## config.mk

```make
export PLATFORM = ihp-sg13g2
export DESIGN_NAME = ttm4_run_ctrl
export DESIGN_NICKNAME = d
export VERILOG_FILES = /design/src/rtl/ttm4_ctrl_pkg.sv /design/src/rtl/ttm4_ce_prescaler.sv /design/src/rtl/ttm4_run_ctrl.sv
export SDC_FILE = /design/constraint.sdc
export NUM_CORES = 1
export LEC_CHECK = 0
export ABC_AREA = 0
export BUFFER_PORTS_ARGS = -buffer_cell sg13g2_buf_1
export CORE_ASPECT_RATIO = 0.5
export CORE_MARGIN = 30
export CORE_UTILIZATION = 30
export CTS_BUF_LIST = sg13g2_buf_8
export DETAILED_ROUTE_END_ITERATION = 7
export PLACE_DENSITY = 0.61
export SLEW_MARGIN = 25
export SYNTH_ARGS = -nofsm -noshare
export SYNTH_HDL_FRONTEND = slang
export SYNTH_SLANG_ARGS = --single-unit
export TNS_END_PERCENT = 1
```

## constraint.sdc

```tcl
create_clock -name CLK -period 1.46 [get_ports CLK]
set_clock_uncertainty 0.2 [all_clocks]
set_input_delay 0.073 -clock CLK [delete_from_list [all_inputs] [get_ports CLK]]
set_output_delay 0.073 -clock CLK [all_outputs]
set_load 0.1 [all_outputs]
```

## src/rtl/ttm4_ctrl_pkg.sv

```systemverilog
// Shared state encoding for the TTM4 run/halt/step sequencer.
// Latency: n/a (definitions only).
// Backpressure: n/a.
package ttm4_ctrl_pkg;

    localparam int STATE_W = 3;

    typedef enum logic [STATE_W-1:0] {
        S_RESET = 3'd0,
        S_HALT  = 3'd1,
        S_RUN   = 3'd2,
        S_STEP  = 3'd3,
        S_BRK   = 3'd4
    } state_t;

endpackage

```

## src/rtl/ttm4_ce_prescaler.sv

```systemverilog
// Run-mode prescaler: counts 0..DIV-1 while enabled and flags the terminal count.
// Latency: tc is combinational from the registered count.
// Backpressure: none; clr wins over en.
module ttm4_ce_prescaler #(
    parameter int DIV_W = 24,
    parameter int DIV   = 1
) (
    input  logic clk,
    input  logic rst,
    input  logic clr,
    input  logic en,
    output logic tc
);

    localparam logic [DIV_W-1:0] LAST = DIV_W'(DIV - 1);

    logic [DIV_W-1:0] cnt;

    assign tc = en && (cnt == LAST);

    always_ff @(posedge clk or posedge rst) begin
        if (rst) begin
            cnt <= '0;
        end else if (clr) begin
            cnt <= '0;
        end else if (en) begin
            cnt <= tc ? '0 : cnt + 1'b1;
        end
    end

endmodule

```

## src/rtl/ttm4_run_ctrl.sv

```systemverilog
// Run/halt/single-step sequencer for the TTM4 core; optional PC breakpoint under TTM4_BREAKPOINT_EN.
// Latency: all outputs registered; a request is reflected one cycle after it is sampled.
// Backpressure: none; simultaneous requests resolve SRST > HALT > STEP > RUN, the rest are dropped.
module ttm4_run_ctrl
    import ttm4_ctrl_pkg::*;
#(
    parameter int PC_W       = 8,
    parameter int DIV_W      = 24,
    parameter int DIV        = 1,
    parameter int CNT_W      = 16,
    parameter int RST_CYCLES = 4
) (
    input  logic               CLK,
    input  logic               RST,
    input  logic               RUN_REQ,
    input  logic               HALT_REQ,
    input  logic               STEP_REQ,
    input  logic               SRST_REQ,
    input  logic [PC_W-1:0]    PC,
    input  logic [PC_W-1:0]    BRK_ADDR,
    input  logic               BRK_VALID,
    output logic               CPU_CE,
    output logic               CPU_RST,
    output logic               HALTED,
    output logic               BRK_HIT,
    output logic [STATE_W-1:0] STATE,
    output logic [CNT_W-1:0]   ICOUNT
);

    localparam int RCW = $clog2(RST_CYCLES) + 1;

    state_t           state, nextState;
    logic [RCW-1:0]   rstCnt;
    logic             srst, haltQ, stepQ, runQ;
    logic             tc, presClr, runCe, ceNext, brkMatch;

    assign srst  = SRST_REQ;
    assign haltQ = !srst && HALT_REQ;
    assign stepQ = !srst && !HALT_REQ && STEP_REQ;
    assign runQ  = !srst && !HALT_REQ && !STEP_REQ && RUN_REQ;

`ifdef TTM4_BREAKPOINT_EN
    logic skip;

    // The skip flag lets the resumed run execute the instruction it stopped on.
    assign brkMatch = BRK_VALID && (PC == BRK_ADDR) && !skip;

    always_ff @(posedge CLK or posedge RST) begin
        if (RST) begin
            skip <= 1'b0;
        end else if (srst) begin
            skip <= 1'b0;
        end else if (state == S_BRK && nextState == S_RUN) begin
            skip <= 1'b1;
        end else if (runCe || (state == S_HALT && nextState == S_RUN)) begin
            skip <= 1'b0;
        end
    end
`else
    logic unusedBrk;
    assign unusedBrk = ^{PC, BRK_ADDR, BRK_VALID};
    assign brkMatch  = 1'b0;
`endif

    ttm4_ce_prescaler #(
        .DIV_W (DIV_W),
        .DIV   (DIV)
    ) u_prescaler (
        .clk (CLK),
        .rst (RST),
        .clr (presClr),
        .en  (state == S_RUN),
        .tc  (tc)
    );

    always_comb begin
        nextState = state;
        runCe     = 1'b0;
        presClr   = 1'b0;
        case (state)
            S_RESET: if (rstCnt == RCW'(RST_CYCLES - 1)) nextState = S_HALT;
            S_HALT, S_BRK: begin
                if (stepQ) begin
                    nextState = S_STEP;
                end else if (runQ) begin
                    nextState = S_RUN;
                    presClr   = 1'b1;
                end
            end
            S_STEP: nextState = S_HALT;
            S_RUN: begin
                if (haltQ) begin
                    nextState = S_HALT;
                end else if (tc) begin
                    if (brkMatch) nextState = S_BRK;
                    else          runCe     = 1'b1;
                end
            end
            default: nextState = S_RESET;
        endcase
        if (srst) begin
            nextState = S_RESET;
            runCe     = 1'b0;
            presClr   = 1'b1;
        end
    end

    assign ceNext = runCe || (nextState == S_STEP);
    assign STATE  = state;

    always_ff @(posedge CLK or posedge RST) begin
        if (RST) begin
            state   <= S_RESET;
            rstCnt  <= '0;
            CPU_RST <= 1'b1;
            CPU_CE  <= 1'b0;
            HALTED  <= 1'b0;
            BRK_HIT <= 1'b0;
            ICOUNT  <= '0;
        end else begin
            state   <= nextState;
            rstCnt  <= (state == S_RESET && nextState == S_RESET && !srst) ? rstCnt + 1'b1 : '0;
            CPU_RST <= (nextState == S_RESET);
            CPU_CE  <= ceNext;
            HALTED  <= (nextState == S_HALT) || (nextState == S_BRK);
`ifdef TTM4_BREAKPOINT_EN
            BRK_HIT <= (nextState == S_BRK);
`else
            BRK_HIT <= 1'b0;
`endif
            if (srst) begin
                ICOUNT <= '0;
            end else if (ceNext && ICOUNT != '1) begin
                ICOUNT <= ICOUNT + 1'b1;
            end
        end
    end

endmodule

```

-- Word-level counts from Yosys, hierarchy flattened
Index checks and enable logic that the tools add are counted.
- output and inout bits: 23
- word-level logic and storage cells: 59
- register bits: 49
- bits of input ports: 23
- eq/ne operators: 9
- reductions and logical operators: 20
- add/sub/neg operators: 3
- multiplexer cells: 20
- operator list (kind ; number):
    two-way mux 24 bit ; 3
    two-way mux 16 bit ; 2
    adder 24 x 1 -> 24 bit, second input constant ; 1
    logical NOT 24 bit ; 1
    two-way mux 3 bit ; 6
    adder 16 x 1 -> 16 bit, second input constant ; 1
    != test 16 bit, second input constant ; 1
    == test 3 x 2 -> 1 bit, second input constant ; 4
    one-hot mux 3 bit (4 select lines) ; 1
    logical AND 1 bit ; 9
    two-way mux 1 bit ; 8
    == test 3 x 1 -> 1 bit, second input constant ; 2
    == test 3 bit, second input constant ; 2
    logical NOT 3 bit ; 2
    nonzero test 2 bit ; 2
    adder 3 x 1 -> 3 bit, second input constant ; 1
    logical NOT 1 bit ; 3
    logical OR 1 bit ; 2
    OR reduction 2 bit ; 1

-- Logic depth before layout (Yosys ltp)
Gate-level depths: netlist (run 1).
- word-level depth: 13
- mapped depth: 8
- mapped depth without buffers: 6

-- Hierarchy
Synthesis (run 1) repeated with hierarchy kept, for this count alone.
- cells, all modules: 297
- area total of the unflattened synthesis: 4927.9 um^2
- by module, submodules not included (module ; cells an instance ; times used ; seq. area each (um^2) ; area each (um^2)):
    ttm4_ce_prescaler ; 153 ; 1 ; 1175.7 ; 2496.6
    ttm4_run_ctrl ; 144 ; 1 ; 1224.7 ; 2431.3

-- Worst setup path before layout (run 1)
No wires, ideal clock.
- path kind: register to register
- from: register ICOUNT[0]
- to: register ICOUNT[11]
- stages on the path, launching flop included: 9
- buffers on the path: 2
- data arrival time: 1.429 ns
- setup slack: -0.296 ns
- clock period less this slack: 1.756 ns
- path through: dfrbpq_1 > nand4_1 > buf_4 > nor3_2 > nor2b_1 > o21ai_1 > buf_1 > or3_1 > a21oi_1
- longest elaborated chain between the ends: 3
- RTL lines (element ; line ; source):
    start: declaration ; ttm4_run_ctrl.sv:27 ; output logic [CNT_W-1:0] ICOUNT
    start signal: assignment ; ttm4_run_ctrl.sv:134 ; ICOUNT <= ICOUNT + 1'b1;
    adder 16 x 1 -> 16 bit / != test 16 bit (equally long branches) ; ttm4_run_ctrl.sv:134, ttm4_run_ctrl.sv:133 ;
    two-way mux 16 bit / logical AND 1 bit (equally long branches) ; ttm4_run_ctrl.sv:133 ; end else if (ceNext && ICOUNT != '1) begin
    two-way mux 16 bit / nonzero test 2 bit (equally long branches) ; -- ;
Several ways; a longest one is shown, not always the timed one. The select of a mux whose other input is x is not followed.
A chain may end at the register's enable or synchronous reset.

-- Worst setup path in the final report (run 1)
- from: register u_prescaler.cnt[12]
- to: register ICOUNT[9]
- longest elaborated chain between the ends: 9
- RTL lines (element ; line ; source):
    start: declaration ; ttm4_ce_prescaler.sv:17 ; logic [DIV_W-1:0] cnt;
    start signal: assignment ; ttm4_ce_prescaler.sv:27 ; cnt <= tc ? '0 : cnt + 1'b1;
    logical NOT 24 bit ; ttm4_ce_prescaler.sv:19 ; assign tc = en && (cnt == LAST);
    logical AND 1 bit ; ttm4_ce_prescaler.sv:19 ;
    two-way mux 1 bit ; ttm4_run_ctrl.sv:94 ; end else if (tc) begin
    two-way mux 1 bit ; ttm4_run_ctrl.sv:92 ; if (haltQ) begin
    two-way mux 1 bit ; ttm4_run_ctrl.sv:80 ; case (state)
    two-way mux 1 bit ; ttm4_run_ctrl.sv:101 ; if (srst) begin
    logical OR 1 bit ; ttm4_run_ctrl.sv:108 ; assign ceNext = runCe || (nextState == S_STEP);
    logical AND 1 bit ; ttm4_run_ctrl.sv:133 ;
    nonzero test 2 bit (no source line) ; -- ;
Every way passes these cells.

==> run_results.csv, run 1 <==
group,metric,value,unit
status,outcome,"complete, but fails checks",
status,violations,"negative setup slack",
routing,first_iter_violations,76,
run,cap_violations,0,
synthesis,synthMuxAreaShare,1.561,%
timing,fin_crit_sh,107.9,%
timing,timing.hold.ws,34.11,ps
floorplanning,die_h,148.0,microns
global_route,track_usage,3.378,%
timing,timing.final.ws_setup,-115.7,ps
synthesis,syn_nets,292,
worst_setup_path,endpoint_kind,"flop",
routing,drc,0,
synthesis,synth_seq_area_share,51.62,%
timing,finalSetupViolations,18,
synthesis,synthTopCellsByArea,"dfrbpq_1, nor2_1, xor2_1, nand2_1, xnor2_1",
synthesis,synth_xor_xnor_area_share,8.116,%
timing,fmax,0.6347,GHz
cts,clock_sinks,49,
power,p_comb_share,3.9,%
routing,avgRoutedWirePerCell,22.82,microns
timing,fin_tns_setup,-1404,ps
power,p_seq_share,66.6,%
power,swShare,15.59,%
synthesis,yosys.area_share.simple,28.44,%
worst_setup_path,r2r_start,"u_prescaler.cnt[12]$_DFFE_PP0P_",
worst_setup_path,crit_path_max_fanout,8,
timing,drv_fanout,0,
synthesis,netlist-cell-type-count,33,
global_route,grt_pass1_wl,13.64,mm
cts,cts_tree,"done",
power,power.leakage,619.5,nW
placed_design,port_buffers,27,
worst_setup_path,r2r_cells,10,
cts,cts_buffers,9,
routing,routed_wl,8.581,mm
synthesis,synth_commonest_cells,"dfrbpq_1, nor2_1, nand2_1, inv_1, xor2_1",
power,intPower,2.333,mW
floorplanning,die_w,236.1,microns
global_route,antenna_found_initial,0,
synthesis,synth.most_common_cell,"dfrbpq_1",
power,cellPowerDensity,486.9,nW/um^2
hold_path,worstHoldPathType,"input port to flop",
cts,worstSkewPairLatency,180,ps
worst_setup_path,r2r_setup_slack,-120,ps
finish,layout-area-overhead-vs-synth,22.08,%
hold_path,holdPathStages,4,
worst_setup_path,r2r-end,"ICOUNT[9]$_DFFE_PP0P_",
synthesis,yosysTopAreaCell,"dfrbpq_1",
timing,hold_viol_final,0,
power,ir_drop,8648,uV
floorplanning,die-area,34950,sq um
timing,final-max-slew-violation-count,0,
global_route,grt_pass1_vias,2197,
routing,dr.pass1.iters,4,
hold_path,worstHoldStart,"HALT_REQ",
worst_setup_path,crit_type,"flop to flop",
synthesis,yosysWarnings,1,
hold_path,holdPathEnd,"HALTED$_DFF_PP0_",
floorplanning,tapCellCount,0,
worst_setup_path,required,1310,ps
routing,avgViaCountPerCell,5.500,
timing,slew_headroom,81.87,%
floorplanning,initial_core_util,30.45,%
timing,grt_setup_unrepaired,"yes",
cts,clock_path_buffers,2,
cts,clk_pin_slew,30,ps
synthesis,syn_area,4650,sq um
cts,cts-root-buf,"buf_8",
synthesis,ys_ff_latch,49,
finish,layout-drive-gt1-share,15.43,%
synthesis,yosys.area.top_type_share,51.62,%
global_route,overflow,0,
routing,ant_nets,0,
timing,layout_min_cycle_time,1576,ps
worst_setup_path,worstSetupStartpointType,"flop",
synthesis,synth-main-ff-cell,"dfrbpq_1",
placed_design,dp_hpwl,6.788,mm
floorplanning,core_area,15270,sq um
synthesis,synth_compound_area_share,5.969,%
floorplanning,rows,23,
synthesis,avgSynthCellArea,17.29,sq um
worst_setup_path,critPathArrivalTime,1430,ps
placed_design,gp_routability_congestion,0.4711,
finish,final_util,37.17,%
cts,h-tree-depth,3,
finish,fin_nets,394,
global_route,grt_max_degree,9,
synthesis,synth_comb_area_leader,"simple AND/OR/NAND/NOR gates",
power,power.switching,0.4311,mW
floorplanning,io_pins,46,
timing,tightest_slew,454.6,ps
power,pwr-share-clk,29.5,%
finish,antennaDiodeCount,0,
synthesis,netlist_instances,269,
routing,vias,2068,
-- flip-flops by register name, summed over array words and instances (netlist names) --
name,cells
CPU_RST,1
u_prescaler.cnt,24
CPU_CE,1
rstCnt,3
STATE,3
ICOUNT,16
HALTED,1
-- worst max path at each step --
stage | slack, ps | cells after the start | startpoint | end
after CTS | -130 | 10 | u_prescaler.cnt[11]$_DFFE_PP0P_ | ICOUNT[9]$_DFFE_PP0P_
after detailed placement | -160 | 6 | u_prescaler.cnt[13]$_DFFE_PP0P_ | ICOUNT[8]$_DFFE_PP0P_
after global placement | -120 | 8 | u_prescaler.cnt[23]$_DFFE_PP0P_ | ICOUNT[1]$_DFFE_PP0P_
after global routing | -300 | 9 | u_prescaler.cnt[11]$_DFFE_PP0P_ | ICOUNT[2]$_DFFE_PP0P_
after floorplan | -70 | 6 | STATE[0]$_DFF_PP0_ | ICOUNT[8]$_DFFE_PP0P_
final | -120 | 10 | u_prescaler.cnt[12]$_DFFE_PP0P_ | ICOUNT[9]$_DFFE_PP0P_
-- logic make-up (layout without fill, tap and decap cells) --
group,Yosys count,after routing
flip-flops,49,49
other,1,1
AND/OR/NAND/NOR,135,135
multiplexers,4,4
XOR/XNOR,26,26
buffers and inverters,25,132
AO/OA/AOI/OAI,29,29
-- stage by stage --
step	worst slack (ps)	power, mW	area (sq um)	cells
3_3_place_gp	-121.5	1.964	5338	358
5_1_grt	-297.1	2.840	5677	376
2_1_floorplan	-65.67	1.932	4681	269
3_5_place_dp	-156.2	1.965	5338	358
4_1_cts	-127.3	2.787	5637	376
6_report	-115.7	2.764	5677	376
-- power by group through the flow --
stage | sequential, mW | clock [mW] | combinational [mW]
after floorplan | 1.87 | 0 | 0.0605
after global placement | 1.86 | 0 | 0.106
after detailed placement | 1.86 | 0 | 0.106
after CTS | 1.84 | 0.838 | 0.109
after global routing | 1.84 | 0.882 | 0.118
final | 1.84 | 0.816 | 0.107
-- layout make-up --
cell class                 count  area [sq um]
timing repair buffer         101         820.1
fill                         995          9596
clock buffer                   9         212.3
clock inverter                 7         38.10
inverter                      15         81.65
tie                            1         7.258
sequential                    49          2429
multi-input combinational    194          2088
-- critical path, cell delays in order (launching register included) --
cell and delay (ps):
dfrbpq_1 180, nor4_2 150, nand4_1 120, buf_2 110, nor4_2 150, buf_1 120, o21ai_1 80, buf_4 110
buf_4 80, xnor2_1 90, nor2_1 60
-- timing repair --
item | CTS | global route
endpoints found under the hold margin | 1 | 0
gates resized for setup | 5 | 10
hold buffers | 1 | 0
pin swaps | 10 | 4
endpoints found under the setup margin | 23 | 28
setup buffers | 1 | 0
-- cell usage in the layout, fill, tap and decap left out, drive strengths merged, types with 10 or more instances in the layout --
cell type and count:
a21oi 11, buf 109, dfrbpq 49, inv 22, nand2 22, nand3 10, nor2 39, nor3 11
nor4 14, o21ai 14, xnor2 11, xor2 15
-- layer usage --
layer   GRT usage (%)  up-vias  share of wire (%)  wire (microns)
Metal5              0        -                  0               0
Metal4              0        0                1.4             124
Metal3          5.151       10                 38            3294
Metal2          8.760      883                 60            5162
Metal1              -     1175                  -               -
Note: power is estimated with default switching activity, not from simulation.
==> inputs of run 2 (changes only) <==
--- a/config.mk
+++ b/config.mk
@@ -13,6 +13,7 @@
 export CTS_BUF_LIST = sg13g2_buf_8
 export DETAILED_ROUTE_END_ITERATION = 7
 export PLACE_DENSITY = 0.61
+export SKIP_CTS_REPAIR_TIMING = 1
 export SLEW_MARGIN = 25
 export SYNTH_ARGS = -nofsm -noshare
 export SYNTH_HDL_FRONTEND = slang
==> run_results.csv, run 2 (synthesis results as in run 1) <==
group,metric,value,unit
routing,ant_nets,0,
finish,final_common_cell,"buf_1",
global_route,grt_max_degree,9,
routing,first_iter_violations,87,
power,total_power,2.762,mW
routing,routed_wl,8.565,mm
floorplanning,die_w,236.1,microns
floorplanning,die_h,148.0,microns
cts,cts_buffers,9,
worst_setup_path,crit_path_max_fanout,8,
global_route,overflow,0,
power,ir_drop,8644,uV
floorplanning,io_pins,46,
cts,cts-root-buf,"buf_8",
timing,finalSetupViolations,18,
worst_setup_path,worstSetupStartpointType,"flop",
power,power.leakage,620.3,nW
cts,clock_path_buffers,2,
floorplanning,initial_core_util,30.45,%
finish,seq_area,2428,sq um
timing,timing.final.ws_setup,-142.8,ps
finish,final_cell_mix,"buf_1, nor2_1, dfrbpq_1",
placed_design,gp_routability_congestion,0.4711,
timing,tightest_slew,454.6,ps
finish,fin_nets,394,
floorplanning,rows,23,
worst_setup_path,required,1320,ps
timing,grt_setup_unrepaired,"yes",
floorplanning,core_area,15270,sq um
worst_setup_path,critPathArrivalTime,1460,ps
timing,layout_min_cycle_time,1603,ps
routing,dr.pass1.iters,4,
timing,fin_crit_sh,109.8,%
finish,layout-area-overhead-vs-synth,21.73,%
global_route,antenna_found_initial,0,
routing,avgRoutedWirePerCell,22.78,microns
hold_path,worstHoldPathType,"input port to flop",
routing,avgViaCountPerCell,5.527,
floorplanning,tapCellCount,0,
cts,h-tree-depth,3,
floorplanning,die-area,34950,sq um
status,outcome,"complete, but fails checks",
cts,worstSkewPairLatency,180,ps
finish,largest_reg_flops,24,
placed_design,port_buffers,27,
routing,vias,2078,
worst_setup_path,crit_type,"flop to flop",
finish,largest_register,"u_prescaler.cnt",
finish,antennaDiodeCount,0,
power,cellPowerDensity,488.0,nW/um^2
cts,clock_sinks,49,
cts,cts_tree,"done",
finish,final_util,37.06,%
finish,multiInputGateArea,2076,sq um
status,violations,"negative setup slack",
timing,final-max-slew-violation-count,0,
finish,layout-drive-gt1-share,14.36,%
run,cap_violations,0,
cts,clk_pin_slew,30,ps
global_route,track_usage,3.358,%
timing,hold_viol_final,0,
placed_design,dp_hpwl,6.788,mm
timing,fmax,0.6239,GHz
global_route,grt_pass1_vias,2185,
timing,slew_headroom,81.87,%
timing,drv_fanout,0,
finish,nFillCells,995,
worst_setup_path,endpoint_kind,"flop",
routing,drc,0,
finish,top_regs,"u_prescaler.cnt x24, ICOUNT x16",
global_route,grt_pass1_wl,13.56,mm
run 2: layout make-up:
cell class,count,area share (%)
Sequential cell,49,42.88
Multi-Input combinational cell,194,36.67
Timing Repair Buffer,101,14.46
Clock buffer,9,3.750
Inverter,15,1.442
Clock inverter,7,0.6731
Tie cell,1,0.1282
run 2: power by group:
part	internal [mW]	switching, mW
logic	0.0295	0.0776
clock network	0.468	0.346
registers	1.84	0.00557
total	2.33	0.429
run 2: final timing paths:
| path | from | to | slack (ps) | cells past startpoint |
|---|---|---|---|---|
| worst max-delay path | u_prescaler.cnt[11]$_DFFE_PP0P_ | ICOUNT[2]$_DFFE_PP0P_ | -140 | 9 |
| worst min-delay path | HALT_REQ | HALTED$_DFF_PP0_ | 30 | 4 |
| worst max register to register | u_prescaler.cnt[11]$_DFFE_PP0P_ | ICOUNT[2]$_DFFE_PP0P_ | -140 | 9 |
| worst min register to register | rstCnt[0]$_DFF_PP0_ | rstCnt[0]$_DFF_PP0_ | 80 | 1 |
| max in group asynchronous | RST | ICOUNT[12]$_DFFE_PP0P_ | 700 | 4 |
| min in group asynchronous | RST | u_prescaler.cnt[19]$_DFFE_PP0P_ | 50 | 2 |
run 2: metrics by stage:
stage               setup WS (ps)  hold slack, ps  setup TNS [ps]  std cells  area, sq um
floorplan                  -65.67          -12.53          -821.9        269         4681
global placement           -121.5           70.75           -1796        358         5338
detailed placement         -156.2           73.74           -2207        358         5338
CTS                        -172.5          -44.55           -2564        374         5588
global route               -323.0           55.83           -4762        376         5661
finish                     -142.8           33.54           -1816        376         5661
run 2: layer usage:
metal   wire length, microns  global-route usage, %  part of all wire, %
Metal2                  5144                  8.709                   60
Metal3                  3289                  5.122                   38
Metal4                   130                      0                  1.5
Metal5                     0                      0                    0
run 2: worst max-delay path, stage by stage, from the launching register on:
cell and delay, ps:
dfrbpq_1 180, nor4_2 160, nand4_1 130, buf_2 110, nor4_2 150, o21ai_1 180, buf_4 140, buf_2 80
o21ai_1 80, a21oi_1 70
